The PDK used here is ASAP7 with modified .lib files: the timing, capacitance and power values were changed, while the .lef, .gds and wire RC files are unchanged. All results below are for the modified .lib, and differ from what the original PDK gives.

**src/rtl/stream_demux_pkg.sv**
```systemverilog
// Shared sizing helpers and default parameters for the stream demultiplexer.
package stream_demux_pkg;

    function automatic int unsigned clog2_f(input int unsigned n);
        int unsigned r;
        r = 0;
        while ((r < 32) && ((32'd1 << r) < n)) begin
            r = r + 1;
        end
        return r;
    endfunction

    // A one-channel demux still needs a 1-bit tag so the port exists.
    function automatic int unsigned dest_w_for(input int unsigned n);
        return (n <= 1) ? 1 : clog2_f(n);
    endfunction

    function automatic int unsigned sat_max(input int unsigned w);
        return (w >= 32) ? 32'hFFFF_FFFF : ((32'd1 << w) - 32'd1);
    endfunction

    localparam int unsigned DEF_DATA_W  = 8;
    localparam int unsigned DEF_NUM_OUT = 3;
    localparam int unsigned DEF_DEST_W  = dest_w_for(DEF_NUM_OUT);
    localparam int unsigned DEF_CNT_W   = 8;

endpackage

```
**src/rtl/stream_demux_if.sv**
```systemverilog
// Bundle of the input stream, per-channel output streams and drop status.
import stream_demux_pkg::*;

interface stream_demux_if #(
    parameter int DATA_W  = DEF_DATA_W,
    parameter int NUM_OUT = DEF_NUM_OUT,
    parameter int DEST_W  = DEF_DEST_W,
    parameter int CNT_W   = DEF_CNT_W
) ();
    logic               in_valid;
    logic               in_ready;
    logic [DATA_W-1:0]  in_data;
    logic [DEST_W-1:0]  in_dest;
    logic [NUM_OUT-1:0] out_valid;
    logic [NUM_OUT-1:0] out_ready;
    logic [DATA_W-1:0]  out_data;
    logic [CNT_W-1:0]   drop_cnt;
    logic               drop_pulse;

    modport slave (
        input  in_valid, in_data, in_dest, out_ready,
        output in_ready, out_valid, out_data, drop_cnt, drop_pulse
    );

    modport master (
        output in_valid, in_data, in_dest, out_ready,
        input  in_ready, out_valid, out_data, drop_cnt, drop_pulse
    );
endinterface

```
**src/rtl/stream_reg_slice.sv**
```systemverilog
// Single-entry valid/ready register slice; full throughput when the sink drains every cycle.
import stream_demux_pkg::*;

module stream_reg_slice #(
    parameter int W = 8
) (
    input  logic         clk,
    input  logic         rst,
    input  logic         s_valid_i,
    output logic         s_ready_o,
    input  logic [W-1:0] s_data_i,
    output logic         m_valid_o,
    input  logic         m_ready_i,
    output logic [W-1:0] m_data_o
);
    logic         full_q, full_d;
    logic [W-1:0] data_q, data_d;
    logic         load;

    // Accept while empty, or while the held entry leaves in the same cycle.
    assign s_ready_o = !full_q || m_ready_i;
    assign load      = s_valid_i && s_ready_o;

    always_comb begin
        full_d = load || (full_q && !m_ready_i);
        data_d = load ? s_data_i : data_q;
    end

    always_ff @(posedge clk or posedge rst) begin
        if (rst) begin
            full_q <= 1'b0;
            data_q <= '0;
        end else begin
            full_q <= full_d;
            data_q <= data_d;
        end
    end

    assign m_valid_o = full_q;
    assign m_data_o  = data_q;
endmodule

```
**src/rtl/stream_demux.sv**
```systemverilog
// Registered 1-to-N stream demultiplexer with out-of-range drop counting.
import stream_demux_pkg::*;

module stream_demux #(
    parameter int DATA_W  = DEF_DATA_W,
    parameter int NUM_OUT = DEF_NUM_OUT,
    parameter int DEST_W  = DEF_DEST_W,
    parameter int CNT_W   = DEF_CNT_W
) (
    input logic            clk,
    input logic            rst,
    stream_demux_if.slave  bus
);
    localparam int PW = DEST_W + DATA_W;
    localparam logic [DEST_W:0]  NUM_OUT_L = (DEST_W + 1)'(NUM_OUT);
    localparam logic [CNT_W-1:0] CNT_MAX   = CNT_W'(sat_max(CNT_W));

    logic               dest_ok;
    logic               in_ready;
    logic               full;
    logic               drain;
    logic               drop;
    logic [PW-1:0]      payload;
    logic [DEST_W-1:0]  dest_q;
    logic [DATA_W-1:0]  data_q;
    logic [NUM_OUT-1:0] sel;
    logic [CNT_W-1:0]   cnt_q, cnt_d;
    logic               pulse_q, pulse_d;

    assign dest_ok = {1'b0, bus.in_dest} < NUM_OUT_L;

    // Only in-range beats enter the slot; out-of-range ones share in_ready but vanish.
    stream_reg_slice #(
        .W (PW)
    ) u_slot (
        .clk       (clk),
        .rst       (rst),
        .s_valid_i (bus.in_valid && dest_ok),
        .s_ready_o (in_ready),
        .s_data_i  ({bus.in_dest, bus.in_data}),
        .m_valid_o (full),
        .m_ready_i (drain),
        .m_data_o  (payload)
    );

    assign {dest_q, data_q} = payload;

    for (genvar gi = 0; gi < NUM_OUT; gi++) begin : g_sel
        assign sel[gi] = full && (dest_q == DEST_W'(gi));
    end

    // Masking with sel makes the ready of unselected channels irrelevant.
    assign drain = |(sel & bus.out_ready);
    assign drop  = bus.in_valid && in_ready && !dest_ok;

    always_comb begin
        cnt_d   = cnt_q;
        pulse_d = drop;
        if (drop && (cnt_q != CNT_MAX)) begin
            cnt_d = cnt_q + CNT_W'(1);
        end
    end

    always_ff @(posedge clk or posedge rst) begin
        if (rst) begin
            cnt_q   <= '0;
            pulse_q <= 1'b0;
        end else begin
            cnt_q   <= cnt_d;
            pulse_q <= pulse_d;
        end
    end

    assign bus.in_ready   = in_ready;
    assign bus.out_valid  = sel;
    assign bus.out_data   = data_q;
    assign bus.drop_cnt   = cnt_q;
    assign bus.drop_pulse = pulse_q;
endmodule

```
**src/flat_wrapper.sv**
```systemverilog
// flat-port wrapper written by rule: the top's interface ports become plain ports
module stream_demux_flat 
#(
    parameter int DATA_W  = DEF_DATA_W,
    parameter int NUM_OUT = DEF_NUM_OUT,
    parameter int DEST_W  = DEF_DEST_W,
    parameter int CNT_W   = DEF_CNT_W
)
  (clk, rst, bus_in_valid, bus_in_data, bus_in_dest, bus_out_ready, bus_in_ready, bus_out_valid, bus_out_data, bus_drop_cnt, bus_drop_pulse);
  stream_demux_if #(.DATA_W(DATA_W), .NUM_OUT(NUM_OUT), .DEST_W(DEST_W), .CNT_W(CNT_W)) bus_i ();
  input logic clk;
  input logic rst;
  input wire logic [$bits(bus_i.in_valid)-1:0] bus_in_valid;
  input wire logic [$bits(bus_i.in_data)-1:0] bus_in_data;
  input wire logic [$bits(bus_i.in_dest)-1:0] bus_in_dest;
  input wire logic [$bits(bus_i.out_ready)-1:0] bus_out_ready;
  output wire logic [$bits(bus_i.in_ready)-1:0] bus_in_ready;
  output wire logic [$bits(bus_i.out_valid)-1:0] bus_out_valid;
  output wire logic [$bits(bus_i.out_data)-1:0] bus_out_data;
  output wire logic [$bits(bus_i.drop_cnt)-1:0] bus_drop_cnt;
  output wire logic [$bits(bus_i.drop_pulse)-1:0] bus_drop_pulse;
  assign bus_i.in_valid = bus_in_valid;
  assign bus_i.in_data = bus_in_data;
  assign bus_i.in_dest = bus_in_dest;
  assign bus_i.out_ready = bus_out_ready;
  assign bus_in_ready = bus_i.in_ready;
  assign bus_out_valid = bus_i.out_valid;
  assign bus_out_data = bus_i.out_data;
  assign bus_drop_cnt = bus_i.drop_cnt;
  assign bus_drop_pulse = bus_i.drop_pulse;
  stream_demux #(.DATA_W(DATA_W), .NUM_OUT(NUM_OUT), .DEST_W(DEST_W), .CNT_W(CNT_W)) u_core (.clk(clk), .rst(rst), .bus(bus_i));
endmodule
```
**config.mk**
```make
export PLATFORM = asap7
export DESIGN_NAME = stream_demux_flat
export DESIGN_NICKNAME = d
export VERILOG_FILES = /design/src/rtl/stream_demux_pkg.sv /design/src/rtl/stream_demux_if.sv /design/src/rtl/stream_reg_slice.sv /design/src/rtl/stream_demux.sv /design/src/flat_wrapper.sv
export SDC_FILE = /design/constraint.sdc
export NUM_CORES = 1
export LEC_CHECK = 0
export ABC_AREA = 1
export BC_NLDM_LIB_FILES = /design/modified/asap7sc7p5t_AO_RVT_FF_nldm_211120.lib /design/modified/asap7sc7p5t_INVBUF_RVT_FF_nldm_220122.lib /design/modified/asap7sc7p5t_OA_RVT_FF_nldm_211120.lib /design/modified/asap7sc7p5t_SIMPLE_RVT_FF_nldm_211120.lib /design/modified/asap7sc7p5t_SEQ_RVT_FF_nldm_220123.lib
export BUFFER_PORTS_ARGS = -buffer_cell BUFx2_ASAP7_75t_R
export CAP_MARGIN = 10
export CORE_MARGIN = 1
export CORE_UTILIZATION = 54
export CORNER = BC
export CTS_BUF_LIST = BUFx8_ASAP7_75t_R
export DETAILED_ROUTE_END_ITERATION = 8
export HOLD_SLACK_MARGIN = 6.0
export PLACE_DENSITY = 0.81
export SLEW_MARGIN = 20
export SYNTH_ARGS = -nofsm -noshare
export SYNTH_HDL_FRONTEND = slang
export SYNTH_HIERARCHICAL = 1
export SYNTH_MINIMUM_KEEP_SIZE = 0
export SYNTH_SLANG_ARGS = --single-unit
```
**constraint.sdc**
```tcl
# times in ps, capacitances in fF
create_clock -name clk -period 333 [get_ports clk]
set_clock_uncertainty 5 [all_clocks]
set_input_delay 16.65 -clock clk [delete_from_list [all_inputs] [get_ports clk]]
set_output_delay 16.65 -clock clk [all_outputs]
set_load 3 [all_outputs]
```
**asap7_excerpts/config.mk**
```make
# Some lines of asap7/config.mk
# The design's config.mk overrides what is set with ?=.
export DONT_USE_CELLS          = *x1p*_ASAP7* *xp*_ASAP7*
export DONT_USE_CELLS          += SDF* ICG*
export MIN_ROUTING_LAYER       ?= M2
export MIN_CLK_ROUTING_LAYER   ?= M4
export MAX_ROUTING_LAYER       ?= M7
```
**asap7_excerpts/tech.lef**
```lef
# Some lines of asap7/lef/asap7_tech_1x_201209.lef
LAYER M1
  TYPE ROUTING ;
  DIRECTION VERTICAL ;
  PITCH 0.036 ;
  WIDTH 0.018 ;
END M1
LAYER M2
  TYPE ROUTING ;
  DIRECTION HORIZONTAL ;
  WIDTH 0.018 ;
  PITCH 0.045 0.036 ;
END M2
LAYER M3
  TYPE ROUTING ;
  DIRECTION VERTICAL ;
  PITCH 0.036 ;
  WIDTH 0.018 ;
END M3
LAYER M4
  TYPE ROUTING ;
  DIRECTION HORIZONTAL ;
  PITCH 0.048 ;
  WIDTH 0.024 ;
END M4
LAYER M5
  TYPE ROUTING ;
  DIRECTION VERTICAL ;
  PITCH 0.048 ;
  WIDTH 0.024 ;
END M5
LAYER M6
  TYPE ROUTING ;
  DIRECTION HORIZONTAL ;
  PITCH 0.064 ;
  WIDTH 0.032 ;
END M6
LAYER M7
  TYPE ROUTING ;
  DIRECTION VERTICAL ;
  PITCH 0.064 ;
  WIDTH 0.032 ;
  TYPE ROUTING ;
  DIRECTION VERTICAL ;
END M7
# Some lines of asap7/lef/asap7sc7p5t_28_R_1x_220121a.lef
SITE asap7sc7p5t
  CLASS CORE ;
  SIZE 0.054 BY 0.270 ;
END asap7sc7p5t
```
**asap7_excerpts/setRC.tcl**
```tcl
# Some lines of asap7/setRC.tcl
# kohm/um and fF/um, for estimates until the routed wires are extracted.
set_layer_rc -layer M2 -resistance 4.62311E-02 -capacitance 1.84542E-01
set_layer_rc -layer M3 -resistance 3.63251E-02 -capacitance 1.53955E-01
set_layer_rc -layer M4 -resistance 2.03083E-02 -capacitance 1.89434E-01
set_layer_rc -layer M5 -resistance 1.93005E-02 -capacitance 1.71593E-01
set_layer_rc -layer M6 -resistance 1.18619E-02 -capacitance 1.76146E-01
set_layer_rc -layer M7 -resistance 1.25311E-02 -capacitance 1.47030E-01
set_wire_rc -signal -resistance 3.23151E-02 -capacitance 1.73323E-01
set_wire_rc -clock -resistance 5.13971E-02 -capacitance 1.44549E-01
```
**asap7_excerpts/modified/cells.lib**
```liberty
/* Modified .lib (not the original ASAP7 values) */
/* Excerpt of the modified library that the flow read. It holds, for a selection of cell families,
   the type with the most instances after synthesis. Some cells of the worst setup path after layout
   are included. Some of that path's arcs have their delay table, with only the index points near
   the path's slews and loads. Further tables are examples, with their first few index points only.
   All files have the units and conditions of the first. Everything else is left out. */
/* /design/modified/asap7sc7p5t_AO_RVT_FF_nldm_211120.lib (modified) */
library (asap7sc7p5t_AO_RVT_FF_nldm_211120) {
  delay_model : table_lookup;
  capacitive_load_unit (1,ff);
  leakage_power_unit : "1pW";
  time_unit : "1ps";
  voltage_unit : "1V";
  nom_voltage : 0.77;
  lu_table_template (delay_template_7x7_x1) {
    variable_1 : input_net_transition;
    variable_2 : total_output_net_capacitance;
  }
  power_lut_template (power_template_7x7_x1) {
    variable_1 : input_transition_time;
    variable_2 : total_output_net_capacitance;
  }
  cell (AOI21x1_ASAP7_75t_R) {
    area : 0.11664;
    leakage_power () {
      value : 152.698;
    }
    pin (Y) {
      direction : output;
      function : "(!A1 * !B) + (!A2 * !B)";
      timing () {
        related_pin : "A2";
        timing_sense : negative_unate;
        timing_type : combinational;
        cell_rise (delay_template_7x7_x1) {
          index_1 ("5, 10, 20, 40");
          index_2 ("0.36, 0.72, 1.44");
          values ( \
            "5.69237, 6.51532, 8.11663", \
            "6.67837, 7.5469, 9.17001", \
            "8.07964, 9.10267, 10.978", \
            "10.1079, 11.3407, 13.6126" \
          );
        }
      }
      internal_power () {
        related_pin : "B";
        when : "(!A1 * !A2)";
        rise_power (power_template_7x7_x1) {
          index_1 ("5, 10");
          index_2 ("0.36, 0.72");
          values ( \
            "0.224112, 0.227412", \
            "0.22034, 0.222171" \
          );
        }
      }
    }
    pin (A1) {
      direction : input;
      capacitance : 1.51254;
    }
    pin (A2) {
      direction : input;
      capacitance : 1.32952;
    }
    pin (B) {
      direction : input;
      capacitance : 1.51478;
    }
  }
}
/* /design/modified/asap7sc7p5t_INVBUF_RVT_FF_nldm_220122.lib (modified) */
library (asap7sc7p5t_INVBUF_RVT_FF_nldm_211120) {
  lu_table_template (delay_template_7x7_x1) {
    variable_1 : input_net_transition;
    variable_2 : total_output_net_capacitance;
  }
  cell (BUFx6f_ASAP7_75t_R) {
    area : 0.1458;
    leakage_power () {
      value : 459.237;
    }
    pin (Y) {
      direction : output;
      function : "A";
      timing () {
        related_pin : "A";
        timing_sense : positive_unate;
        timing_type : combinational;
        cell_rise (delay_template_7x7_x1) {
          index_1 ("5, 10");
          index_2 ("2.88, 5.76");
          values ( \
            "9.27907, 10.689", \
            "10.5868, 11.9896" \
          );
        }
      }
    }
    pin (A) {
      direction : input;
      capacitance : 1.63979;
    }
  }
  cell (INVx1_ASAP7_75t_R) {
    area : 0.04374;
    leakage_power () {
      value : 55.1214;
    }
    pin (Y) {
      direction : output;
      function : "!A";
      timing () {
        related_pin : "A";
        timing_sense : negative_unate;
        timing_type : combinational;
        cell_fall (delay_template_7x7_x1) {
          index_1 ("20, 40");
          index_2 ("0.72, 1.44, 2.88");
          values ( \
            "7.14374, 9.75379, 13.7845", \
            "8.97698, 12.496, 17.9465" \
          );
        }
      }
    }
    pin (A) {
      direction : input;
      capacitance : 0.670042;
    }
  }
}
/* /design/modified/asap7sc7p5t_OA_RVT_FF_nldm_211120.lib (modified) */
library (asap7sc7p5t_OA_RVT_FF_nldm_211120) {
  lu_table_template (delay_template_7x7_x1) {
    variable_1 : input_net_transition;
    variable_2 : total_output_net_capacitance;
  }
  cell (OAI21x1_ASAP7_75t_R) {
    area : 0.11664;
    leakage_power () {
      value : 211.537;
    }
    pin (Y) {
      direction : output;
      function : "(!A1 * !A2) + (!B)";
      timing () {
        related_pin : "A1";
        timing_sense : negative_unate;
        timing_type : combinational;
        cell_rise (delay_template_7x7_x1) {
          index_1 ("5, 10, 20");
          index_2 ("0.72, 1.44");
          values ( \
            "10.5213, 13.1653", \
            "12.5987, 15.2013", \
            "16.0658, 19.2848" \
          );
        }
      }
    }
    pin (A1) {
      direction : input;
      capacitance : 1.11529;
    }
    pin (A2) {
      direction : input;
      capacitance : 0.971028;
    }
    pin (B) {
      direction : input;
      capacitance : 1.241;
    }
  }
}
/* /design/modified/asap7sc7p5t_SIMPLE_RVT_FF_nldm_211120.lib (modified) */
library (asap7sc7p5t_SIMPLE_RVT_FF_nldm_250407) {
  lu_table_template (delay_template_7x7) {
    variable_1 : input_net_transition;
    variable_2 : total_output_net_capacitance;
  }
  power_lut_template (power_template_7x7) {
    variable_1 : input_transition_time;
    variable_2 : total_output_net_capacitance;
  }
  cell (AND2x2_ASAP7_75t_R) {
    area : 0.08748;
    cell_leakage_power : 249.493;
    leakage_power () {
      value : 249.493;
    }
    pin (Y) {
      direction : output;
      function : "(A * B)";
      timing () {
        related_pin : "A";
        timing_sense : positive_unate;
        timing_type : combinational;
        cell_fall (delay_template_7x7) {
          index_1 ("5, 10, 20");
          index_2 ("1.44, 2.88");
          values ( \
            "14.4931, 16.7042", \
            "16.16, 18.3712", \
            "19.4194, 21.6316" \
          );
        }
      }
    }
    pin (A) {
      direction : input;
      capacitance : 0.701253;
    }
    pin (B) {
      direction : input;
      capacitance : 0.715494;
    }
  }
  cell (NAND2x2_ASAP7_75t_R) {
    area : 0.1458;
    cell_leakage_power : 211.768;
    leakage_power () {
      value : 211.768;
    }
    pin (Y) {
      direction : output;
      function : "(!A) + (!B)";
      timing () {
        related_pin : "B";
        timing_sense : negative_unate;
        timing_type : combinational;
        cell_rise (delay_template_7x7) {
          index_1 ("10, 20");
          index_2 ("2.88, 5.76, 11.52, 23.04");
          values ( \
            "11.0461, 15.4567, 24.0216, 40.9002", \
            "14.2613, 19.1598, 27.753, 44.6762" \
          );
        }
      }
    }
    pin (A) {
      direction : input;
      capacitance : 2.309;
    }
    pin (B) {
      direction : input;
      capacitance : 2.44394;
    }
  }
  cell (NOR2x1_ASAP7_75t_R) {
    area : 0.08748;
    cell_leakage_power : 111.471;
    leakage_power () {
      value : 111.471;
    }
    pin (Y) {
      direction : output;
      function : "(!A * !B)";
      timing () {
        related_pin : "B";
        timing_sense : negative_unate;
        timing_type : combinational;
        cell_fall (delay_template_7x7) {
          index_1 ("20, 40");
          index_2 ("1.44, 2.88");
          values ( \
            "10.3981, 14.2054", \
            "13.2104, 18.2067" \
          );
        }
      }
      internal_power () {
        related_pin : "B";
        rise_power (power_template_7x7) {
          index_1 ("5, 10, 20");
          index_2 ("0.72, 1.44, 2.88");
          values ( \
            "0.442911, 0.453146, 0.461379", \
            "0.43153, 0.440019, 0.451205", \
            "0.429519, 0.433826, 0.44096" \
          );
        }
      }
    }
    pin (A) {
      direction : input;
      capacitance : 1.34001;
    }
    pin (B) {
      direction : input;
      capacitance : 1.35815;
    }
  }
  cell (OR3x1_ASAP7_75t_R) {
    area : 0.08748;
    cell_leakage_power : 163.087;
    leakage_power () {
      value : 163.087;
    }
    pin (Y) {
      direction : output;
      function : "(A) + (B) + (C)";
      timing () {
        related_pin : "C";
        timing_sense : positive_unate;
        timing_type : combinational;
        cell_fall (delay_template_7x7) {
          index_1 ("5, 10");
          index_2 ("1.44, 2.88, 5.76, 11.52");
          values ( \
            "24.5467, 29.232, 37.3512, 52.3897", \
            "25.5185, 30.2025, 38.3276, 53.3705" \
          );
        }
      }
    }
    pin (A) {
      direction : input;
      capacitance : 0.627547;
    }
    pin (B) {
      direction : input;
      capacitance : 0.58866;
    }
    pin (C) {
      direction : input;
      capacitance : 0.620417;
    }
  }
  cell (TIEHIx1_ASAP7_75t_R) {
    area : 0.04374;
    cell_leakage_power : 1.7124;
    leakage_power () {
      value : 1.7124;
    }
    pin (H) {
      direction : output;
      function : "1";
    }
  }
  cell (XOR2x2_ASAP7_75t_R) {
    area : 0.16038;
    cell_leakage_power : 263.392;
    leakage_power () {
      value : 263.392;
    }
    pin (Y) {
      direction : output;
      function : "(A * !B) + (!A * B)";
      timing () {
        related_pin : "A";
        timing_sense : non_unate;
        timing_type : combinational;
        cell_rise (delay_template_7x7) {
          index_1 ("5, 10, 20");
          index_2 ("1.44, 2.88, 5.76");
          values ( \
            "18.3073, 20.3562, 23.8441", \
            "19.4702, 21.5224, 25.0095", \
            "21.4927, 23.5466, 27.0359" \
          );
        }
      }
    }
    pin (A) {
      direction : input;
      capacitance : 0.926118;
    }
    pin (B) {
      direction : input;
      capacitance : 1.00602;
    }
  }
}
/* /design/modified/asap7sc7p5t_SEQ_RVT_FF_nldm_220123.lib (modified) */
library (asap7sc7p5t_SEQ_RVT_FF_nldm_220123) {
  lu_table_template (delay_template_7x7) {
    variable_1 : input_net_transition;
    variable_2 : total_output_net_capacitance;
  }
  power_lut_template (passive_power_template_7x1) {
    variable_1 : input_transition_time;
  }
  cell (DFFASRHQNx1_ASAP7_75t_R) {
    area : 0.37908;
    leakage_power () {
      value : 242.152;
    }
    pin (QN) {
      direction : output;
      function : "IQN";
      timing () {
        related_pin : "CLK";
        timing_sense : non_unate;
        timing_type : rising_edge;
        cell_rise (delay_template_7x7) {
          index_1 ("5, 10, 20");
          index_2 ("2.88, 5.76");
          values ( \
            "39.3596, 47.5859", \
            "40.6584, 48.883", \
            "42.9599, 51.1871" \
          );
        }
      }
    }
    pin (CLK) {
      direction : input;
      capacitance : 0.4629;
      internal_power () {
        when : "(!D * !RESETN * !SETN * !QN)";
        rise_power (passive_power_template_7x1) {
          index_1 ("5, 10");
          values ( \
            "0.28767, 0.283508" \
          );
        }
      }
    }
    pin (D) {
      direction : input;
      capacitance : 0.573555;
    }
    pin (RESETN) {
      direction : input;
      capacitance : 0.738676;
    }
    pin (SETN) {
      direction : input;
      capacitance : 1.0713;
    }
    ff (IQN,IQNN) {
      clear : "!SETN";
      clocked_on : "CLK";
      next_state : "!D";
      preset : "!RESETN";
    }
  }
}
```
(results with the modified .lib)
Use of the excerpt's cells after synthesis
{"cell_type": "INVx1", "n": 22, "total_area_um2": 0.962}
{"cell_type": "DFFASRHQNx1", "n": 20, "total_area_um2": 7.582}
{"cell_type": "AOI21x1", "n": 16, "total_area_um2": 1.866}
{"cell_type": "NOR2x1", "n": 14, "total_area_um2": 1.225}
{"cell_type": "AND2x2", "n": 5, "total_area_um2": 0.437}
{"cell_type": "NAND2x2", "n": 3, "total_area_um2": 0.437}
{"cell_type": "BUFx6f", "n": 2, "total_area_um2": 0.292}
{"cell_type": "TIEHIx1", "n": 2, "total_area_um2": 0.087}
{"cell_type": "XOR2x2", "n": 1, "total_area_um2": 0.160}
{"cell_type": "OAI21x1", "n": 1, "total_area_um2": 0.117}
{"cell_type": "OR3x1", "n": 1, "total_area_um2": 0.087}
{"cell_type": "other types (11)", "n": 45, "total_area_um2": 5.715}
{"cell_type": "total", "n": 132, "total_area_um2": 18.969}

Worst setup path after layout, arc by arc
Extracted parasitics: loads include the wires, and delays are computed at the effective capacitance, not at the whole load.
{"block": "layout_path_start", "path_type": "register -> register", "launch_clk_at_ps": 27.9}
{"cell_type": "DFFASRHQNx1", "arc": "CLK -> QN", "edge_in_out": "rise -> rise", "wire_delay_in_ps": 0.0, "in_slew_ps": 9.5, "output_load_fF": 3.26, "arc_delay_ps": 41.5}
{"cell_type": "INVx1", "arc": "A -> Y", "edge_in_out": "rise -> fall", "wire_delay_in_ps": 0.1, "in_slew_ps": 25.6, "output_load_fF": 2.67, "arc_delay_ps": 14.2}
{"cell_type": "AND3x1", "arc": "C -> Y", "edge_in_out": "fall -> fall", "wire_delay_in_ps": 0.1, "in_slew_ps": 18.3, "output_load_fF": 1.64, "arc_delay_ps": 17.5}
{"cell_type": "AND2x2", "arc": "A -> Y", "edge_in_out": "fall -> fall", "wire_delay_in_ps": 0.1, "in_slew_ps": 10.7, "output_load_fF": 0.67, "arc_delay_ps": 15.2}
{"cell_type": "OR3x1", "arc": "C -> Y", "edge_in_out": "fall -> fall", "wire_delay_in_ps": 0.0, "in_slew_ps": 5.2, "output_load_fF": 2.89, "arc_delay_ps": 29.1}
{"cell_type": "NOR2x2", "arc": "B -> Y", "edge_in_out": "fall -> rise", "wire_delay_in_ps": 0.4, "in_slew_ps": 21.5, "output_load_fF": 21.68, "arc_delay_ps": 32.0}
{"cell_type": "INVx4", "arc": "A -> Y", "edge_in_out": "rise -> fall", "wire_delay_in_ps": 3.4, "in_slew_ps": 66.7, "output_load_fF": 17.55, "arc_delay_ps": 25.7}
{"cell_type": "AND2x2", "arc": "B -> Y", "edge_in_out": "fall -> fall", "wire_delay_in_ps": 1.8, "in_slew_ps": 38.2, "output_load_fF": 3.18, "arc_delay_ps": 25.2}
{"cell_type": "NAND2x2", "arc": "B -> Y", "edge_in_out": "fall -> rise", "wire_delay_in_ps": 0.6, "in_slew_ps": 12.6, "output_load_fF": 7.48, "arc_delay_ps": 18.2}
{"cell_type": "INVx2", "arc": "A -> Y", "edge_in_out": "rise -> fall", "wire_delay_in_ps": 1.6, "in_slew_ps": 32.3, "output_load_fF": 6.16, "arc_delay_ps": 16.4}
{"cell_type": "NAND2x2", "arc": "A -> Y", "edge_in_out": "fall -> rise", "wire_delay_in_ps": 0.4, "in_slew_ps": 21.8, "output_load_fF": 3.85, "arc_delay_ps": 18.1}
{"cell_type": "NOR2x1", "arc": "B -> Y", "edge_in_out": "rise -> fall", "wire_delay_in_ps": 0.2, "in_slew_ps": 21.2, "output_load_fF": 1.45, "arc_delay_ps": 10.5}
{"cell_type": "AOI21x1", "arc": "A2 -> Y", "edge_in_out": "fall -> rise", "wire_delay_in_ps": 0.1, "in_slew_ps": 15.7, "output_load_fF": 0.68, "arc_delay_ps": 8.3}
{"block": "layout_capture", "arrival_ps": 308.8, "required_ps": 344.2, "path_slack_ps": 35.4}

(results with the modified .lib)
==> flow_metrics.tcl <==
set metrics [dict create \
    outcome "finished clean" \
    cp_top_family "simple AND/OR/NAND/NOR gates" \
    worst_hold_slack_ps 5.937 \
    numPortBuffers 36 \
    worstPathCellList "INVx1 -> AND3x1 -> AND2x2 -> OR3x1 -> NOR2x2 -> INVx4 -> AND2x2 -> NAND2x2 -> INVx2 -> NAND2x2 -> NOR2x1 -> AOI21x1" \
    cp.arrival_ps 309 \
    ys.flop_type "DFFASRHQNx1" \
    clock.fmax_mhz 3360 \
    start_kind "flop" \
    fin_crit_sh_pct 89.37 \
    timing.final.crit_period_ps 297.6 \
    yosys-top-cells-count "22 x INVx1, 20 x DFFASRHQNx1, 16 x AOI21x1" \
    synth_simple_gate_area_share_pct 32.28 \
    wl_m2_um 108 \
    ys.warnings.count 34 \
    async_reset_ff_share_pct 100.0 \
    power_density_nw_per_um2 19870 \
    routed_wl_um 330 \
    synthXorXnorAreaFrac_pct 0.8455 \
    synth_cell_types 22 \
    gp_congestion 0.4973 \
    dpl_cell_area_um2 22.96 \
    path_clk_slew_ps 9 \
    cts_max_level 1 \
    grt_overflow_total 0 \
    max_stage_delay_ps 42 \
    postCtsSetupRepairBufs 0 \
    final_antenna_net_count 0 \
    grt_pass1_vias 1374 \
    synth_most_common_cell "INVx1" \
    critical_path_class "flop to flop" \
    endpoint_kind "flop" \
    fin_nets 214 \
    wl_m4_um 25 \
    firstDrtPassIters 2 \
    die_area_um2 62.82 \
    diodes 0 \
    drive_above_1_share_pct 43.15 \
    stdcell_count 239 \
    fp-row-count 21 \
    io_pins 37 \
    cp.required_ps 344 \
    timing.final.hold_violations 0 \
    root_buffer "BUFx8" \
    cts_num_sinks 20 \
    yosys-top-cells-area "DFFASRHQNx1 40%, AOI21x1 9.8%, NOR2x2 9.2%, NOR3x1 8.5%, NOR2x1 6.5%" \
    slew_viol_final 0 \
    worst_slew_pin_slew_ps 99.77 \
    yosys.area.top_type_share_pct 39.97 \
    syn_area_um2 18.97 \
    finalInstanceArea_um2 24.47 \
    synth_cells 132 \
    drv_cap 0 \
    slew_headroom_pct 68.82 \
    fin_setup_tns_ps 0 \
    viasPerCell 5.280 \
    core-area_um2 33.37 \
    avgSynthCellArea_um2 0.1437 \
    area_growth_pct 28.97 \
    dieHeight_um 7.926 \
    cts_buffer_depth 2 \
    cts_tree "done" \
    cp_num_buf_inv 3 \
    worst_ir_drop_vdd_mv 15.20 \
    synth_fa_ha_area_share_pct 0 \
    rsz0062_at_grt "false" \
    worst_skew_pair.late_latency_ps 28 \
    hp-class "input port to asynchronous set/reset pin" \
    die_x_um 7.926 \
    initial_core_util_pct 56.84 \
    cp.depth 12 \
    p_leak_nw 21.44 \
    ys_seq_area_share_pct 39.97 \
    crit_slowest_cell "DFFASRHQNx1" \
    vias 1262 \
    setup_viol 0 \
    finish.utilization_pct 73.31 \
    numCtsBuffers 3 \
    m3_length_um 177 \
    remaining_drc_errors 0 \
    synth_compound_area_share_pct 14.45 \
    dp_hpwl_um 263.4 \
    grt_max_degree 14 \
    worst_r2r_path_depth 12 \
    place_inst 224 \
    grt.total_usage_pct 7.334 \
    synth_seq_cells 20 \
    synth_comb_area_leader "simple AND/OR/NAND/NOR gates" \
    routedWlPerCell_um 1.381 \
    drt_iter0_drc 21 \
    yosys.area.top_type "DFFASRHQNx1" \
    grt_first_pass_wirelength_um 568 \
    crit_fanout 13 \
]
-- worst min-delay path, cell delays in order --
cell	delay (ps)
BUFx2	9
BUFx2	11
INVx1	21
-- state kept, by name, indices dropped and copies added (netlist names) --
signal	count
u_core/u_slot/m_data_o	10
u_core/bus.drop_cnt	8
u_core/bus.drop_pulse	1
u_core/u_slot/m_valid_o	1
-- layout make-up --
type	count	area (um2)
Inverter	33	1.633
Tap cell	42	1.225
Clock buffer	4	0.6998
Multi-Input combinational cell	73	9.025
Sequential cell	20	7.582
Timing Repair Buffer	47	3.426
Fill cell	173	8.908
Tie cell	20	0.8748
-- power by group --
part           internal, W  switching, W
Clock            0.0000413     0.0000292
Combinational    0.0000751      0.000204
Sequential        0.000114     0.0000220
Total             0.000231      0.000255
-- worst paths after layout --
check | slack [ps] | endpoint | startpoint
worst max-delay path | 35 | u_core/bus.drop_cnt[6]$_DFFE_PP0P_ | u_core/u_slot/m_valid_o$_DFF_PP0_
worst min-delay path | 6 | u_core/bus.drop_cnt[7]$_DFFE_PP0P_ | rst
worst max register to register | 35 | u_core/bus.drop_cnt[6]$_DFFE_PP0P_ | u_core/u_slot/m_valid_o$_DFF_PP0_
worst min register to register | 37 | u_core/bus.drop_cnt[6]$_DFFE_PP0P_ | u_core/bus.drop_cnt[7]$_DFFE_PP0P_
max in group asynchronous | 304 | u_core/u_slot/m_data_o[6]$_DFFE_PP0P_ | rst
min in group clk | 8 | u_core/u_slot/m_data_o[1]$_DFFE_PP0P_ | bus_in_data[1]
-- cells by family (layout without fill, tap and decap cells) --
| group | Yosys count | in the layout |
|---|---|---|
| and+or+nand+nor | 51 | 51 |
| AOI/OAI and AO/OA | 21 | 21 |
| xor gates and xnor gates | 1 | 1 |
| buffers and inverters | 37 | 84 |
| DFF | 20 | 20 |
| other | 2 | 20 |
-- per-stage QoR --
step | worst slack (ps) | total power [W]
2_1_floorplan | 75.66 | 0.0003825
3_3_place_gp | 48.52 | 0.0004095
3_5_place_dp | 42.91 | 0.0004155
4_1_cts | 38.67 | 0.0004893
5_1_grt | 26.71 | 0.0005028
6_report | 35.39 | 0.0004860
-- per-layer routing --
metal	global-route usage (%)	part of all wire, %
M6	0	0
M5	3.429	5.8
M4	2.479	7.6
M3	16.70	54
M7	0	0
M2	13.08	33
-- timing repair --
item / 4_1_cts / 5_1_grt
hold buffers: 11 / 0
gates resized for setup: 0 / 0
hold endpoints to repair: 30 / 0
-- cell usage in the layout, fill, tap and decap left out --
| master | n |
|---|---|
| NOR2x2 | 12 |
| INVx1 | 22 |
| AOI211x1 | 3 |
| DFFASRHQNx1 | 20 |
| AND3x1 | 3 |
| TIEHIx1 | 20 |
| OAI21x1 | 1 |
| AND2x2 | 5 |
| NAND2x1 | 2 |
| XOR2x2 | 1 |
| AOI21x1 | 16 |
| BUFx2 | 47 |
| NOR3x1 | 10 |
| INVx2 | 10 |
| AO31x2 | 1 |
| NAND2x2 | 3 |
| BUFx8 | 4 |
| AND2x4 | 1 |
| OR3x1 | 1 |
| NOR2x1 | 14 |
| INVx4 | 1 |
Power figures use the tool's default switching activity.
